## src/rtl/carfield_l2_port_arbiter.sv

```systemverilog
// carfield_l2_port_arbiter
//
// Shares one Carfield L2 port among NumReq requesters (safety island,
// security island, integer cluster). Requests are arbitrated round-robin,
// range-checked against the port window [PortBase, PortBase+PortSize), and
// forwarded on a TCDM-style req/gnt/rvalid memory interface. A small FIFO of
// requester ids routes the in-order memory responses back to their owners.
// Out-of-range requests never reach memory; they are answered locally with
// an error response one cycle after their grant.
//
// Optional feature macro: CARFIELD_L2_ARB_QOS_EN
//   defined   -> requester 0 has absolute priority (lock still wins),
//                round-robin among requesters 1..NumReq-1
//   undefined -> pure round-robin over all requesters
//
// Ports:
//   clk_i, rst_i            clock, asynchronous active-high reset
//   req_i/addr_i/we_i/
//   wdata_i/be_i            per-requester request and payload (flattened)
//   gnt_o                   one-hot grant to the requester
//   rvalid_o/rdata_o/err_o  one-hot response valid, shared data, error flag
//   mem_req_o/mem_gnt_i     memory request handshake
//   mem_addr_o              address relative to PortBase
//   mem_we_o/mem_wdata_o/
//   mem_be_o                forwarded payload of the selected requester
//   mem_rvalid_i/
//   mem_rdata_i             in-order memory response
//   dbg_rsp_err             response FSM state (1 = error response slot)
//
// Handshake semantics: a requester raises req_i with a stable payload and
// holds both until the cycle in which gnt_o for it is high; that cycle is the
// transfer. On the memory side the transfer happens in every cycle where
// mem_req_o and mem_gnt_i are both high; once mem_req_o is raised for a
// winner it stays on that winner until the transfer. Every transfer, read or
// write, yields exactly one response (rvalid_o), in order.

module carfield_l2_port_arbiter #(
    parameter int                      NumReq         = 3,
    parameter int                      AddrWidth      = 48,
    parameter int                      DataWidth      = 64,
    parameter int                      MaxOutstanding = 4,
    parameter logic [AddrWidth-1:0]    PortBase       = 'h7800_0000,
    parameter logic [AddrWidth-1:0]    PortSize       = 'h20_0000
) (
    input  logic                            clk_i,
    input  logic                            rst_i,
    input  logic [NumReq-1:0]               req_i,
    input  logic [NumReq*AddrWidth-1:0]     addr_i,
    input  logic [NumReq-1:0]               we_i,
    input  logic [NumReq*DataWidth-1:0]     wdata_i,
    input  logic [NumReq*DataWidth/8-1:0]   be_i,
    output logic [NumReq-1:0]               gnt_o,
    output logic [NumReq-1:0]               rvalid_o,
    output logic [DataWidth-1:0]            rdata_o,
    output logic                            err_o,
    output logic                            mem_req_o,
    input  logic                            mem_gnt_i,
    output logic [AddrWidth-1:0]            mem_addr_o,
    output logic                            mem_we_o,
    output logic [DataWidth-1:0]            mem_wdata_o,
    output logic [DataWidth/8-1:0]          mem_be_o,
    input  logic                            mem_rvalid_i,
    input  logic [DataWidth-1:0]            mem_rdata_i,
    output logic                            dbg_rsp_err
);

    localparam int BeWidth = DataWidth / 8;
    localparam int IdWidth = (NumReq > 1) ? $clog2(NumReq) : 1;
    localparam int FifoAw  = $clog2(MaxOutstanding);
    localparam int CntW    = $clog2(MaxOutstanding + 1);
    localparam logic [AddrWidth-1:0] PortEnd = PortBase + PortSize;

    typedef enum logic {
        IDLE    = 1'b0,
        RSP_ERR = 1'b1
    } rsp_state_e;

    rsp_state_e          state_q, state_d;
    logic [IdWidth-1:0]  ptr_q;
    logic                lock_q;
    logic [IdWidth-1:0]  lock_id_q;
    logic [IdWidth-1:0]  err_id_q;

    logic [IdWidth-1:0]  fifo_id_q [MaxOutstanding];
    logic [FifoAw-1:0]   wr_ptr_q, rd_ptr_q;
    logic [CntW-1:0]     count_q;

    logic                win_valid;
    logic [IdWidth-1:0]  win_id;
    logic [AddrWidth-1:0] sel_addr;
    logic                in_range;
    logic                fifo_empty, fifo_full;
    logic                pop, mem_req, hs, err_grant;

    // ------------------------------------------------------------------
    // Winner selection. A winner that has already raised mem_req_o without
    // a grant stays the winner, so later requests cannot preempt it.
    // ------------------------------------------------------------------
    always_comb begin
        int                 idx;
        logic [IdWidth-1:0] cand;
        win_valid = 1'b0;
        win_id    = '0;
        idx       = 0;
        cand      = '0;
        if (lock_q) begin
            win_valid = 1'b1;
            win_id    = lock_id_q;
        end
`ifdef CARFIELD_L2_ARB_QOS_EN
        else if (req_i[0]) begin
            win_valid = 1'b1;
            win_id    = '0;
        end else begin
            // Round-robin over 1..NumReq-1; a pointer of 0 starts at 1.
            for (int i = 0; i < NumReq - 1; i++) begin
                idx = ((ptr_q == '0) ? 1 : int'(ptr_q)) + i;
                if (idx >= NumReq) idx = idx - (NumReq - 1);
                cand = IdWidth'(idx);
                if (!win_valid && req_i[cand]) begin
                    win_valid = 1'b1;
                    win_id    = cand;
                end
            end
        end
`else
        else begin
            for (int i = 0; i < NumReq; i++) begin
                idx = int'(ptr_q) + i;
                if (idx >= NumReq) idx = idx - NumReq;
                cand = IdWidth'(idx);
                if (!win_valid && req_i[cand]) begin
                    win_valid = 1'b1;
                    win_id    = cand;
                end
            end
        end
`endif
    end

    assign sel_addr   = addr_i[int'(win_id)*AddrWidth +: AddrWidth];
    assign in_range   = (sel_addr >= PortBase) && (sel_addr < PortEnd);

    assign fifo_empty = (count_q == '0);
    assign fifo_full  = (count_q == CntW'(MaxOutstanding));
    // The FIFO is always empty in RSP_ERR, so a pop can only happen in IDLE.
    assign pop        = (state_q == IDLE) && mem_rvalid_i && !fifo_empty;

    // A pop in the same cycle frees a slot, so a full FIFO still accepts.
    assign mem_req    = win_valid && in_range && (!fifo_full || pop);
    assign hs         = mem_req && mem_gnt_i;
    // Local error grants wait until no memory response is pending and the
    // error slot is free, so the error response can never collide.
    assign err_grant  = win_valid && !in_range && fifo_empty && (state_q == IDLE);

    // Outputs are forced quiet while reset is asserted.
    always_comb begin
        gnt_o       = '0;
        mem_req_o   = 1'b0;
        mem_addr_o  = '0;
        mem_we_o    = 1'b0;
        mem_wdata_o = '0;
        mem_be_o    = '0;
        if (!rst_i) begin
            if (hs || err_grant) gnt_o = NumReq'(1) << win_id;
            mem_req_o = mem_req;
            if (mem_req) begin
                mem_addr_o  = sel_addr - PortBase;
                mem_we_o    = we_i[win_id];
                mem_wdata_o = wdata_i[int'(win_id)*DataWidth +: DataWidth];
                mem_be_o    = be_i[int'(win_id)*BeWidth +: BeWidth];
            end
        end
    end

    // ------------------------------------------------------------------
    // Response FSM: next state and response outputs.
    // ------------------------------------------------------------------
    always_comb begin
        state_d  = state_q;
        rvalid_o = '0;
        rdata_o  = '0;
        err_o    = 1'b0;
        case (state_q)
            IDLE: begin
                if (err_grant) state_d = RSP_ERR;
                if (pop && !rst_i) begin
                    rvalid_o = NumReq'(1) << fifo_id_q[rd_ptr_q];
                    rdata_o  = mem_rdata_i;
                end
            end
            RSP_ERR: begin
                state_d = IDLE;
                if (!rst_i) begin
                    rvalid_o = NumReq'(1) << err_id_q;
                    err_o    = 1'b1;
                end
            end
            default: state_d = IDLE;
        endcase
    end

    assign dbg_rsp_err = (state_q == RSP_ERR);

    // ------------------------------------------------------------------
    // State registers
    // ------------------------------------------------------------------
    always_ff @(posedge clk_i or posedge rst_i) begin
        if (rst_i) begin
            state_q   <= IDLE;
            ptr_q     <= '0;
            lock_q    <= 1'b0;
            lock_id_q <= '0;
            err_id_q  <= '0;
            wr_ptr_q  <= '0;
            rd_ptr_q  <= '0;
            count_q   <= '0;
        end else begin
            state_q <= state_d;
            if (hs || err_grant) begin
                ptr_q <= (win_id == IdWidth'(NumReq - 1)) ? '0 : win_id + IdWidth'(1);
            end
            if (err_grant) err_id_q <= win_id;
            if (hs) begin
                lock_q <= 1'b0;
            end else if (mem_req) begin
                lock_q    <= 1'b1;
                lock_id_q <= win_id;
            end
            if (hs) begin
                wr_ptr_q <= (wr_ptr_q == FifoAw'(MaxOutstanding - 1)) ? '0 : wr_ptr_q + FifoAw'(1);
            end
            if (pop) begin
                rd_ptr_q <= (rd_ptr_q == FifoAw'(MaxOutstanding - 1)) ? '0 : rd_ptr_q + FifoAw'(1);
            end
            count_q <= count_q + CntW'(hs) - CntW'(pop);
        end
    end

    // FIFO storage needs no reset: entries are only read when counted valid.
    always_ff @(posedge clk_i) begin
        if (hs) fifo_id_q[wr_ptr_q] <= win_id;
    end

`ifndef SYNTHESIS
    // A memory response without an outstanding request is a protocol error
    // on the memory side; the RTL ignores it.
    rvalid_has_owner: assert property (@(posedge clk_i) disable iff (rst_i)
        mem_rvalid_i |-> !fifo_empty)
        else $error("mem_rvalid_i with no outstanding transaction");
`endif

endmodule

```

## config.mk

```make
export PLATFORM = ihp-sg13g2
export DESIGN_NAME = carfield_l2_port_arbiter
export DESIGN_NICKNAME = d
export VERILOG_FILES = /design/src/rtl/carfield_l2_port_arbiter.sv
export SDC_FILE = /design/constraint.sdc
export NUM_CORES = 1
export LEC_CHECK = 0
export BUFFER_PORTS_ARGS = -buffer_cell sg13g2_buf_2
export CORE_AREA = 25 25 190 193
export CTS_BUF_LIST = sg13g2_buf_8
export DETAILED_ROUTE_END_ITERATION = 10
export DIE_AREA = 0 0 215 218
export PLACE_DENSITY = 0.66
export SLEW_MARGIN = 5
export SYNTH_ARGS = -nofsm -noshare
export SYNTH_HDL_FRONTEND = slang
export SYNTH_SLANG_ARGS = --single-unit
export TNS_END_PERCENT = 5
```

## constraint.sdc

```tcl
create_clock -name clk_i -period 4.59 [get_ports clk_i]
set_input_delay 0.459 -clock clk_i [delete_from_list [all_inputs] [get_ports clk_i]]
set_output_delay 0.459 -clock clk_i [all_outputs]
set_load 0.01 [all_outputs]
```

### After elaboration in Yosys (flattened, before gate mapping)

Memory sizes are Yosys's and may differ from the RTL's.
Cells that the tools add are included.

* bits of input ports: 434
* memories kept: 1
* memory bits (writable): 8
* flip-flop bits (word level): 15
* logic and storage cells: 116

Memory list
* fifo_id_q: depth 4, width 2, read ports 1, clocked after Yosys merged registers in 0, write ports 1, line 84 `logic [IdWidth-1:0] fifo_id_q [MaxOutstanding];`

* reduce and logical (&&, ||, !) cells: 23
* multiplexer cells: 51
* $add $sub $neg: 11
* multipliers: 1
* bitwise operators: 2
* order comparisons: 9
* shifts and indexed selects: 6
* equal/unequal tests: 4

Operators with widths (number)
* $mux W64: 4
* $shiftx A192 B9 Y64: 1
* $shiftx A144 B9 Y48: 1
* $mux W48: 2
* $ge A48 B31 Y1 const B: 1
* $lt A48 B31 Y1 const B: 1
* $sub A48 B31 Y48 const B: 1
* $mux W2: 13
* $shiftx A24 B6 Y8: 1
* $mux W1: 20
* $mux W8: 2
* $logic_and A1 B1 Y1: 12
* $lt A2 B3 Y1 const B: 4
* $mux W3: 4
* $shl A1 B2 Y3 const A: 3
* $bmux W1 S2: 4
* $add A2 B1 Y2 const B: 3
* $eq A2 B2 Y1 const B: 3
* $ge A3 B2 Y1 const B: 2
* $logic_not A1 Y1: 6
* $pmux W3 S2: 1
* $sub A2 B2 Y2 const B: 3
* $mul A2 B2 Y4 const B: 1
* $add A2 B1 Y3 const B: 1
* other kinds (11): 13

### Depth between registers and ports, before layout

Gate-level depths: netlist of the first run.

* depth after elaboration: 26
* mapped depth: 13
* gate-level depth less buffers: 8

### Worst setup path before layout of the first run

No wires, ideal clock.

* kind: input to output
* start: input port addr_i[71]
* end: output port mem_addr_o[0]
* slack: 2.344 ns
* buffers on the path: 3
* required time: 4.131 ns
* cell stages on the path: 11
* arrival time: 1.787 ns
* cells stage by stage: nor4_2 nand4_1 nor4_1 a21oi_2 o21ai_1 nand2_2 or3_1 buf_4 buf_16 buf_16 nor2_2

* longest elaborated chain between the ends: 7
* elaborated cells on any way between the ends: 8
* those cells by class: 2 x order compare; 1 x shift; 2 x mux; 3 x reduce/logical

Ends and longest elaborated chain
* from (decl): line 48 `input logic [NumReq*AddrWidth-1:0] addr_i,`
* $shiftx A144 B9 Y48 *: line 141 `assign sel_addr = addr_i[int'(win_id)*AddrWidth +: AddrWidth];`
* $ge A48 B31 Y1 / $lt A48 B31 Y1 (equally long branches): line 142 `assign in_range = (sel_addr >= PortBase) && (sel_addr < PortEnd);`
* $logic_and A1 B1 Y1 *: line 142
* $logic_and A1 B1 Y1 * (2 in series): line 150 `assign mem_req = win_valid && in_range && (!fifo_full || pop);`
* $mux W48 *: line 167 `if (mem_req) begin`
* $mux W48 *: line 164 `if (!rst_i) begin`
* to (decl): line 58 `output logic [AddrWidth-1:0] mem_addr_o,`

Every way passes the cells marked *; elsewhere a longest branch is shown, timed or not.

### Final worst setup path of the first run

* start: input port addr_i[118]
* end: output port mem_wdata_o[31]

* longest elaborated chain between the ends: 7
* elaborated cells on any way between the ends: 8
* those cells by class: 2 x order compare; 1 x shift; 2 x mux; 3 x reduce/logical

Ends and longest elaborated chain
* $shiftx A144 B9 Y48 *: line 141
* $ge A48 B31 Y1 / $lt A48 B31 Y1 (equally long branches): line 142
* $logic_and A1 B1 Y1 *: line 142
* $logic_and A1 B1 Y1 * (2 in series): line 150
* $mux W64 *: line 167
* $mux W64 *: line 164
* to (decl): line 60 `output logic [DataWidth-1:0] mem_wdata_o,`

Marks and branches as above.

==> reports/results.txt, run 1 <==
The well tap count is 0, and the number of iterations in the first detailed-routing pass is 5. The tool flagged a number of max-cap violations equal to 0. The pin count of the biggest net entering global routing was 9. The library cells used most frequently in the layout, excluding fill and tap cells, are 600 x sg13g2_buf_2, 102 x sg13g2_mux2_1, 94 x sg13g2_a22oi_1. Counting the buffers created by CTS gives 5.

The tools report the I/O pin total as 628. Post-synthesis compound-gate area fraction: 0.152. The tree is rooted in a sg13g2_buf_8.

Worst ir drop on vdd: 2700 uV. The total via count in the routed design was 6889; the relative slew slack was 0.815. In this run, the number of DRC markers left after iteration 0 of detailed routing was 445. The worst endpoint data arrival time was 2.75 ns; the antenna diode count was 0. The area fraction in and, or, nand and nor cells after synthesis works out to 0.301. The final-report max-slew violation count was 0. The via count of the first global-routing pass came out at 7041.

The tools report the initial antenna violation count as 0. The summed instance area of the synthesized netlist is 7980 um2, and the first-pass GRT wire length is 62500 um. The cell type with the highest aggregate area in the netlist was sg13g2_mux2_1. Maximum net fanout on the critical path: 8. The post-route clock period utilization works out to 0.699. Summing all multi-input logic gate instances after layout gives 5750 um2.

Ranked by total cell area, the synthesized netlist is headed by sg13g2_mux2_1 23%, sg13g2_dfrbpq_1 14%, sg13g2_a22oi_1 13%. The tools report the overflow left after global routing as 0. Count of state elements after synthesis: 23. Post-CTS clock slew at the launch and capture registers of the worst setup and hold paths: 0.03 ns. The die covers 46900 um2. The number of hold violations in the final report was 0.

During placement, the flow inserted port buffers numbering 600. The number of max-fanout violations in the final report is 0. In this run, post-CTS hold repair placed 0 buffers. The warning count from the yosys run is 1, and the top cell type's share of synthesized area is 0.232. Static timing analysis puts the maximum clock frequency at 312 MHz. The slew at the pin closest to its max-slew limit was 0.463 ns. Count of standard-cell rows: 44.

Standby leakage power: 0.969 uW. The kind of start point of the critical path was an input port. Final standard cell utilization of the core: 0.488. The instance area after placement was 13200 um2.

Setup violations remaining at the end of the flow were counted as 0. The initial core utilization is 0.292. The ratio of cells with drive above 1 in the final layout came out at 0.538.

The sequential-to-total area share from yosys stat came out at 0.141. At the end of routability-driven placement, the weighted congestion stood at 0.726. The die is 218 um tall. The total detailed-routing wirelength is 47500 um.

The flow ran to the end, and the final reports show no timing, DRC or antenna violations. Setup repair after global routing left no endpoint under its margin. In this run the power density over the cells is 155 nW/um2. The H-tree was split into 2 levels. The layout overhead on the synthesized area was 66.8%. The final net count was 1673. The combinational family with the most area after synthesis was simple AND/OR/NAND/NOR gates. Mean routed wirelength per cell: 38.4 um.

The vias per cell was 5.56; the number of buffers between clock root and the deepest sink was 2. Class of the most critical hold timing path: reg -> reg. Number of instances in the synthesized netlist: 612. The floorplan step defined a core boundary enclosing 27300 um2. The setup path with the least slack is of type in -> out. The portion of netlist area occupied by mux cells works out to 0.254. Gates resized during post-CTS repair numbered 0. The clock sink count came out at 23.

Clock skew on the completed layout was measured at 0.00366 ns. For the worst setup path, the data required time is 4.13 ns. Once the clock tree was built, the setup fixing pass inserted 0 buffers. From left edge to right edge, the die measures 215 um.

Each instance of the synthesized netlist takes up on average 13.0 um2. The sequential cell area in the final layout is 1130 um2, and the post-route worst hold slack is 0.318 ns. The worst setup path is captured at an output pin.

The netlist uses 38 different library cells. After routing the design area is 13300 um2. The total global routing track utilization came out at 0.126. The layout has 1678 filler cells. The parity-gate share of the synthesized area counting xor and xnor cells is 0.0127, and the total negative setup slack is 0 ns. TritonCTS built the clock tree.

The detail route stage leaves a number of antenna-violating nets equal to 0. Clock latency on the worst-skew pair, taken at its later pin, is 0.14 ns. The minimum clock period after layout is 3.21 ns.

For this run, design rule violations remaining after detail routing come to 0. The most common cell after layout, fill and taps aside is sg13g2_buf_2. The tools report the detailed-placement wirelength estimate as 43700 um.
## through the flow
stage / worst slack [ns] / instances / power [uW]
after floorplan: 2.34 / 645 / 1490
after global placement: 1.48 / 1232 / 1920
after detailed placement: 1.39 / 1232 / 1920
after CTS: 1.39 / 1238 / 2050
after global routing: 1.18 / 1238 / 2200
final: 1.38 / 1238 / 2060
## flip-flops by register name (all words and copies together) (netlist names)
signal / cells
ptr_q: 2
rd_ptr_q: 2
dbg_rsp_err: 1
wr_ptr_q: 2
err_id_q: 2
lock_q: 1
count_q: 3
lock_id_q: 2
fifo_id_q: 8
## worst paths after layout
path	slack [ns]	start	end	cells after the start
hold reg to reg	0.32	fifo_id_q[3][0]$_DFFE_PP_	fifo_id_q[3][0]$_DFFE_PP_	1
min in group asynchronous	0.66	rst_i	dbg_rsp_err$_DFF_PP0_	2
max in group asynchronous	3.43	rst_i	rd_ptr_q[0]$_DFFE_PP0P_	4
hold / removal	0.32	fifo_id_q[3][0]$_DFFE_PP_	fifo_id_q[3][0]$_DFFE_PP_	1
setup / recovery	1.38	addr_i[118]	mem_wdata_o[31]	13
setup reg to reg	2.34	lock_q$_DFFE_PP0P_	fifo_id_q[2][1]$_DFFE_PP_	11
## logic make-up (layout without fill, tap and decap cells)
kind of cell	count (synthesis)	count (layout)
flops	23	23
other cells	2	35
mux	109	109
compound gates	111	111
xor+xnor	7	7
simple gates	257	257
buf+inv	103	696
## per-layer routing
metal,share of wire,global-route usage,wire length (um)
Metal3,0.48,0.215,22600
Metal4,0.037,0.00297,1770
Metal2,0.49,0.294,23100
Metal5,0.0013,0.000680,63
## cell usage after synthesis, drive strengths merged
master / instances
mux2: 107
o21ai: 5
nand2b: 8
nor2b: 7
nand3b: 4
a21o: 2
and3: 1
inv: 15
nand4: 4
xor2: 2
nor2: 106
nand3: 8
a21oi: 7
tiehi: 1
and4: 2
mux4: 2
nand2: 13
a221oi: 3
or3: 2
tielo: 1
nor3: 14
a22oi: 94
or2: 1
nor4: 16
or4: 2
and2: 69
buf: 88
xnor2: 5
dfrbpq: 23
## report_power, final
part | internal (uW) | switching, uW
combinational | 714 | 771
sequential | 393 | 49.6
clock | 80.9 | 49.6
## critical path: stages
cell and delay (ns):
sg13g2_buf_2 0.06, sg13g2_nor4_1 0.22, sg13g2_nand4_1 0.16, sg13g2_nor3_1 0.24, sg13g2_a21oi_2 0.13, sg13g2_o21ai_1 0.28
sg13g2_nand2_2 0.11, sg13g2_or3_1 0.29, sg13g2_buf_1 0.17, sg13g2_buf_1 0.19, sg13g2_buf_1 0.20, sg13g2_nor2_1 0.12
sg13g2_buf_2 0.11
## layout make-up
class / instances / area share
inverter: 15 / 0.00613
timing repair buffer: 675 / 0.450
tie: 35 / 0.0191
clock inverter: 1 / 0.000409
multi-input combinational: 484 / 0.431
sequential: 23 / 0.0846
clock buffer: 5 / 0.00885
(Power assumes the default switching activity.)
==> run 2, diff against run 1 <==
--- a/config.mk
+++ b/config.mk
@@ -6,11 +6,11 @@
 export NUM_CORES = 1
 export LEC_CHECK = 0
 export BUFFER_PORTS_ARGS = -buffer_cell sg13g2_buf_2
-export CORE_AREA = 25 25 190 193
+export CORE_AREA = 25 25 191 194
 export CTS_BUF_LIST = sg13g2_buf_8
 export DETAILED_ROUTE_END_ITERATION = 10
-export DIE_AREA = 0 0 215 218
-export PLACE_DENSITY = 0.66
+export DIE_AREA = 0 0 216 219
+export PLACE_DENSITY = 0.68
 export SLEW_MARGIN = 5
 export SYNTH_ARGS = -nofsm -noshare
 export SYNTH_HDL_FRONTEND = slang
==> constraint.sdc (replaced) <==
create_clock -name clk_i -period 2.7 [get_ports clk_i]
set_input_delay 0.27 -clock clk_i [delete_from_list [all_inputs] [get_ports clk_i]]
set_output_delay 0.27 -clock clk_i [all_outputs]
set_load 0.01 [all_outputs]
==> run 2 against run 1 <==
Combinational power up 74%. Hold slack got worse by 0.0044 ns. Total power is 73% higher. Global-route usage up 0.13 points. Sequential share of layout area down 0.052 points. Sequential power is 70% higher.
==> reports/results.txt, run 2 (synthesis results as in run 1) <==
The logs give 2 (unchanged) for the number of buffers between clock root and the deepest sink and 13300 um2 (was 13200 um2) for the instance area after placement. The path depth of the worst reg2reg path is 10 (was 11). The CTS buffer count is 5 (unchanged). TritonCTS built the clock tree. The number of gates given a new drive strength after cts is 0 (unchanged). The tools report the initial DRC count as 365 (was 445). The worst-case setup slack after placement is 0.202 ns (was 1.39 ns), and the insertion delay of the later-clocked pin in the worst-skew pair is 0.14 ns (about the same). Hold buffer count at CTS: 0 (unchanged).

The relative slew slack was 0.840 (was 0.815). Top Registers: fifo_id_q: 8 flops, count_q: 3 flops (unchanged). The mean routed wirelength per cell is 38.9 um (was 38.4 um), and the clock sink count is 23 (unchanged).

The logs give 48400 um (was 47500 um) for the total detailed-routing wirelength and 2 (unchanged) for the H-tree depth reported by CTS. The flip-flop count of the largest register, all copies and words added was 8 (unchanged); the I/O pin total was 628 (unchanged). Most used cells in the layout excluding fill and tap cells: 609 x sg13g2_buf_2, 102 x sg13g2_mux2_1, 94 x sg13g2_a22oi_1 (was 600 x sg13g2_buf_2, 102 x sg13g2_mux2_1, 94 x sg13g2_a22oi_1). The initial core utilization was 0.291 (was 0.292). The routed length on Metal4 was 1790 um (was 1770 um); the post-route clock period utilization was 0.939. Vertical die dimension: 219 um (was 218 um). The run gives 13400 um2 (was 13300 um2) as the final instance area.

The first-pass GRT wire length is 64100 um (was 62500 um). For this run, the top clock speed supported by timing is 394 MHz. The initial antenna violation count is 0 (unchanged). The timing endpoint of the critical path was mem_wdata_o[50] (was mem_wdata_o[31]). For the required time of the worst setup path, the log shows 2.43 ns (was 4.13 ns). For the via count of the first global-routing pass, the log shows 6952 (was 7041). The logs give 6873 (was 6889) for the total via count in the routed design and 0.00126 ns (was 0.00366 ns) for the worst-case clock skew. The logs give 0 (unchanged) for the well tap count and 0 (unchanged) for the number of max-cap violations.

For the pin count of the biggest net entering global routing, the log shows 9 (unchanged). The classification of the worst setup path is reg -> out (was in -> out). Overflow left after global routing: 0 (unchanged). The critical path startpoint was ptr_q[1]$_DFFE_PP0P_ (was addr_i[118]).

The number of buffers inserted to repair setup after CTS came out at 0 (unchanged). The number of hold violations in the final report was 0 (unchanged); the die span in x was 216 um (was 215 um). For the finished layout, the period the worst path requires is 2.54 ns. The antenna diode count is 0 (unchanged).

The ratio of cells with drive above 1 in the final layout is 0.544 (was 0.538). Setup repair after global routing left no endpoint under its margin. The root buffer cell was sg13g2_buf_8 (unchanged). The run gives 47300 um2 (was 46900 um2) as the die area.

The number of filler cells placed in the layout was 1700 (was 1678). The logs give 23600 um (was 22600 um) for the amount of wire on Metal3 after detailed routing and 4 (was 5) for the number of iterations in the first detailed-routing pass. The logs give 0.753 (was 0.726) for the routability congestion estimate from global placement and 0 (unchanged) for the number of routed nets with antenna violations.

The worst ir drop on vdd is 2740 uV (was 2700 uV), and the count of buffers from port buffering is 600 (unchanged). The total negative setup slack was 0 ns (unchanged); the final net count was 1680 (was 1673). The run finished with clean final reports. The final-report max-slew violation count is 0 (unchanged). The tools report the worst endpoint data arrival time as 2.27 ns (was 2.75 ns). The category of the worst setup path capture point was an output pin (unchanged). The tools report the standby leakage power as 0.971 uW (was 0.969 uW). For the core area, the log shows 27500 um2 (was 27300 um2). Endpoint of the worst-slack reg-to-reg timing path: fifo_id_q[2][1]$_DFFE_PP_ (unchanged).

Slew at the pin closest to its max-slew limit: 0.401 ns (was 0.463 ns). Maximum net fanout on the critical path: 8 (unchanged). The register with the most flip-flops was fifo_id_q (unchanged). Wire length on Metal2: 22800 um (was 23100 um). The final standard cell utilization of the core was 0.488 (about the same). The vias per cell is 5.52 (was 5.56), and the post-route DRC violation count is 0 (unchanged).

The post-CTS clock slew at the launch and capture registers of the worst setup and hold paths was 0.03 ns (about the same). The kind of start point of the critical path is a register (was an input port). The minimum setup slack among reg-to-reg paths was 0.59 ns (was 2.34 ns). The run gives 0.165 ns (was 1.38 ns) as the worst-case setup margin in the final layout. The layout overhead on the synthesized area was 67.9% (was 66.8%). The class of the most critical hold timing path is reg -> reg (unchanged). The run gives 44500 um (was 43700 um) as the detailed-placement wirelength estimate. Power density over the cells: 265 nW/um2 (was 155 nW/um2).

The total of endpoints with negative setup slack in the final report was 0 (unchanged); the number of max-fanout violations in the final report was 0 (unchanged). The startpoint of the worst register-to-register path is ptr_q[1]$_DFFE_PP0P_ (was lock_q$_DFFE_PP0P_). Count of standard-cell rows: 44 (unchanged). The most common cell after layout, fill and taps aside was sg13g2_buf_2 (unchanged). The tools report the total global routing track utilization as 0.128 (was 0.126).
-- run 2: cell count changes in the layout (fill, tap and decap cells not counted), sizes merged --
cell,change
buf,+7
-- run 2: layer usage --
metal,vias to the layer above,GRT usage,share of wire
Metal5,-,0.00297,0.0060
Metal4,10,0.00677,0.037
Metal3,200,0.221,0.49
Metal2,3263,0.286,0.47
Metal1,3400,-,-
-- run 2: worst min path at each step --
stage | depth (start not counted) | slack [ns] | endpoint | from
final | 1 | 0.31 | count_q[1]$_DFF_PP0_ | count_q[1]$_DFF_PP0_
after floorplan | 1 | 0.29 | rd_ptr_q[1]$_DFFE_PP0P_ | rd_ptr_q[1]$_DFFE_PP0P_
after CTS | 1 | 0.32 | count_q[1]$_DFF_PP0_ | count_q[1]$_DFF_PP0_
after global placement | 1 | 0.31 | count_q[1]$_DFF_PP0_ | count_q[1]$_DFF_PP0_
after global routing | 1 | 0.32 | count_q[1]$_DFF_PP0_ | count_q[1]$_DFF_PP0_
after detailed placement | 1 | 0.31 | count_q[1]$_DFF_PP0_ | count_q[1]$_DFF_PP0_
-- run 2: worst max-delay path, stage by stage (launching register included) --
cell and delay, ns:
sg13g2_dfrbpq_1 0.24, sg13g2_nand2b_2 0.13, sg13g2_nand2_1 0.06, sg13g2_a221oi_1 0.33
sg13g2_buf_1 0.30, sg13g2_buf_1 0.26, sg13g2_buf_1 0.29, sg13g2_mux2_1 0.22
sg13g2_a22oi_1 0.14, sg13g2_nor2_2 0.05, sg13g2_buf_2 0.09
-- run 2: power breakdown --
| group | internal [uW] | switching (uW) |
|---|---|---|
| logic | 1230 | 1350 |
| clock network | 137 | 80.5 |
| registers | 668 | 82.7 |
-- run 2: final cells by class --
type | instances | area, um2 | share of cell area
timing repair buffer | 682 | 6070 | 0.453
multi-input combinational | 484 | 5750 | 0.429
sequential | 23 | 1130 | 0.0841
tie | 35 | 254 | 0.0190
clock buffer | 5 | 118 | 0.00880
inverter | 15 | 81.6 | 0.00609
clock inverter | 1 | 5.44 | 0.000406
-- run 2: per-stage QoR --
step	instances	hold slack [ns]	total power (uW)
3_5_place_dp	1239	0.308	3310
4_1_cts	1245	0.315	3540
5_1_grt	1245	0.323	3770
2_1_floorplan	645	0.285	2540
3_3_place_gp	1239	0.306	3300
6_report	1245	0.313	3550
==> run 3, diff against run 2 <==
--- a/config.mk
+++ b/config.mk
@@ -10,6 +10,7 @@
 export CTS_BUF_LIST = sg13g2_buf_8
 export DETAILED_ROUTE_END_ITERATION = 10
 export DIE_AREA = 0 0 216 219
+export MAX_ROUTING_LAYER = Metal4
 export PLACE_DENSITY = 0.68
 export SLEW_MARGIN = 5
 export SYNTH_ARGS = -nofsm -noshare
==> constraint.sdc (replaced) <==
create_clock -name clk_i -period 2.2 [get_ports clk_i]
set_input_delay 0.22 -clock clk_i [delete_from_list [all_inputs] [get_ports clk_i]]
set_output_delay 0.22 -clock clk_i [all_outputs]
set_load 0.01 [all_outputs]
==> run 3 against run 2 <==
Total power increased by 27%. Via count is 2.1% higher. Register-to-register slack lost 0.24 ns. Combinational power increased by 29%. First-iteration DRC count is 35% higher. Critical path type is now in -> out. Largest cell class unchanged. Highest routed layer is now Metal4.
==> reports/results.txt, run 3 (synthesis results as in run 1) <==
The run gives 0 (unchanged) as the number of max-cap violations. The post-route clock period utilization is 0.937. The startpoint of the worst register-to-register path was ptr_q[0]$_DFFE_PP0P_ (was ptr_q[1]$_DFFE_PP0P_). The worst-case setup slack after placement was -0.0389 ns (was 0.202 ns); the die area was 47300 um2 (unchanged).

The logs give 0 (unchanged) for the overflow left after global routing and 0.951 uW (was 0.971 uW) for the standby leakage power. The number of buffers between clock root and the deepest sink came out at 2 (unchanged). The worst-case setup margin in the final layout came out at 0.140 ns (was 0.165 ns). The most common cell after layout, fill and taps aside was sg13g2_buf_2 (unchanged).

The layout overhead on the synthesized area is 74.0% (was 67.9%), and the number of hold violations in the final report is 0 (unchanged). The pin count of the biggest net entering global routing came out at 9 (unchanged). Most used cells in the layout excluding fill and tap cells: 612 x sg13g2_buf_2, 102 x sg13g2_mux2_1, 94 x sg13g2_a22oi_1 (was 609 x sg13g2_buf_2, 102 x sg13g2_mux2_1, 94 x sg13g2_a22oi_1). The flip-flop count of the largest register, all copies and words added came out at 8 (unchanged). Insertion delay of the later-clocked pin in the worst-skew pair: 0.14 ns (about the same). The via count of the first global-routing pass was 7301 (was 6952). The flow ran to the end, and the final reports show no timing, DRC or antenna violations.

The run gives 65200 um (was 64100 um) as the first-pass GRT wire length. Top Registers: fifo_id_q: 8 flops, count_q: 3 flops (unchanged). The routed design could run at a clock period as short as 2.06 ns. The tools report the clock sink count as 23 (unchanged). The final net count is 1718 (was 1680). The count of buffers from port buffering was 600 (unchanged). The logs give 0.35 ns (was 0.59 ns) for the minimum setup slack among reg-to-reg paths and 0 (unchanged) for the antenna diode count. The ratio of cells with drive above 1 in the final layout came out at 0.547 (was 0.544). The classification of the worst setup path was in -> out (was reg -> out). The tools report the kind of start point of the critical path as an input port (was a register).

Root buffer cell: sg13g2_buf_8 (unchanged). The maximum net fanout on the critical path was 8 (unchanged); the post-route DRC violation count was 0 (unchanged). The total global routing track utilization is 0.178 (was 0.128), and the initial DRC count is 492 (was 365). The initial antenna violation count came out at 0 (unchanged). The tools report the total of endpoints with negative setup slack in the final report as 0 (unchanged). For the routability congestion estimate from global placement, the log shows 0.950 (was 0.753).

The well tap count was 0 (unchanged); the H-tree depth reported by CTS was 2 (unchanged). Die span in x: 216 um (unchanged). The logs give 3860 uV (was 2740 uV) for the worst ir drop on vdd and 27500 um2 (unchanged) for the core area. The total via count in the routed design is 7017 (was 6873).

TritonCTS built the clock tree. The hold buffer count at CTS is 0 (unchanged). The power density over the cells works out to 326 nW/um2 (was 265 nW/um2).

The category of the worst setup path capture point is an output pin (unchanged). The class of the most critical hold timing path is reg -> reg (unchanged). The endpoint of the worst-slack reg-to-reg timing path was fifo_id_q[3][0]$_DFFE_PP_ (was fifo_id_q[2][1]$_DFFE_PP_). I/O pin total: 628 (unchanged). The library cell contributing the largest single delay on the critical path was sg13g2_nand4_1 (was sg13g2_a221oi_1). The slew at the pin closest to its max-slew limit came out at 0.318 ns (was 0.401 ns). Sequence of cells on the critical path: buf_2 > nor4_2 > nand4_1 > nor4_2 > buf_1 > a21oi_2 > o21ai_1 > nand2_2 > or3_1 > buf_4 > buf_4 > buf_1 > nor2_2 > buf_2 (was nand2b_2 > nand2_1 > a221oi_1 > buf_1 > buf_1 > buf_1 > mux2_1 > a22oi_1 > nor2_2 > buf_2). Vertical die dimension: 219 um (unchanged). The register with the most flip-flops was fifo_id_q (unchanged).

For the CTS buffer count, the log shows 5 (unchanged). The timing endpoint of the critical path is mem_wdata_o[53] (was mem_wdata_o[50]). The mean routed wirelength per cell is 37.7 um (was 38.9 um), and the final-report max-slew violation count is 0 (unchanged). The initial core utilization is 0.291 (unchanged), and the critical path's largest stage delay is 0.19 ns (was 0.33 ns).

Number of max-fanout violations in the final report: 0 (unchanged). The relative slew slack came out at 0.873 (was 0.840). The required time of the worst setup path was 1.98 ns (was 2.43 ns); the number of routed nets with antenna violations was 0 (unchanged).

The tools report the final total power as 4520 uW (was 3550 uW). The post-CTS clock slew at the launch and capture registers of the worst setup and hold paths was 0.03 ns (about the same); the path depth of the worst reg2reg path was 11 (was 10). The count of standard-cell rows was 44 (unchanged); the number of iterations in the first detailed-routing pass was 5 (was 4). The total detailed-routing wirelength was 48300 um (was 48400 um); the worst-case clock skew was 0.00144 ns (was 0.00126 ns).

The critical path startpoint is addr_i[71] (was ptr_q[1]$_DFFE_PP0P_). The vias per cell works out to 5.47 (was 5.52). Derived from the worst setup path, the maximum achievable clock frequency is 485 MHz.

The detailed-placement wirelength estimate came out at 44300 um (was 44500 um). The tools report the worst endpoint data arrival time as 1.84 ns (was 2.27 ns). Setup repair after global routing left no endpoint under its margin.
==> run 3: changes by cell type in the layout (fill, tap and decap cells not counted), sizes merged <==
cell and delta:
buf +38
==> run 3: per-stage QoR <==
stage | std cells | TNS (ns) | hold WS [ns] | cell area (um2) | utilization
after CTS | 1281 | 0 | 0.319 | 13900 | 0.505
after floorplan | 645 | 0 | 0.285 | 8220 | -
after detailed placement | 1273 | -0.741 | 0.309 | 13700 | 0.499
after global routing | 1283 | 0 | 0.325 | 13900 | 0.506
after global placement | 1273 | 0 | 0.309 | 13700 | 0.499
final | 1283 | 0 | 0.310 | 13900 | 0.506
==> run 3: how the worst min path moves through the flow <==
stage	slack, ns	endpoint	cells after the start	startpoint
2_1_floorplan	0.29	rd_ptr_q[1]$_DFFE_PP0P_	1	rd_ptr_q[1]$_DFFE_PP0P_
3_3_place_gp	0.31	rd_ptr_q[1]$_DFFE_PP0P_	1	rd_ptr_q[1]$_DFFE_PP0P_
3_5_place_dp	0.31	rd_ptr_q[1]$_DFFE_PP0P_	1	rd_ptr_q[1]$_DFFE_PP0P_
4_1_cts	0.32	fifo_id_q[1][1]$_DFFE_PP_	1	fifo_id_q[1][1]$_DFFE_PP_
5_1_grt	0.33	fifo_id_q[1][0]$_DFFE_PP_	1	fifo_id_q[1][0]$_DFFE_PP_
6_report	0.31	rd_ptr_q[1]$_DFFE_PP0P_	1	rd_ptr_q[1]$_DFFE_PP0P_
==> run 3: critical path, delay by kind of cell <==
| family | cells | cell delay [ns] |
|---|---|---|
| buffers and inverters | 6 | 0.58 |
| and+or+nand+nor | 6 | 0.81 |
| AOI/OAI and AO/OA | 2 | 0.22 |
==> run 3: power by group <==
part           internal, uW  total (uW)  switching (uW)
clock network           169         270             101
logic                  1670        3320            1650
registers               821         932             111
==> run 3: layer usage <==
metal | up-vias | global-route usage | wire length (um)
Metal4 | 0 | 0.00306 | 1770
Metal5 | - | - | 0
Metal2 | 3302 | 0.295 | 23100
Metal3 | 242 | 0.222 | 23500
Metal1 | 3473 | - | -
==> run 3: final cells by class <==
class	instances	area [um2]
Sequential cell	23	1130
Timing Repair Buffer	720	6530
Multi-Input combinational cell	484	5770
Tie cell	35	254
Fill cell	1672	13600
Inverter	15	81.6
Clock inverter	1	5.44
Clock buffer	5	118
==> run 3: repair_timing <==
| item | 4_1_cts | 5_1_grt |
|---|---|---|
| endpoints found under the hold margin | 0 | 0 |
| gates resized for setup | 1 | 3 |
| pin swaps | 1 | 4 |
| endpoints found under the setup margin | 96 | 80 |
| setup buffers | 2 | 2 |
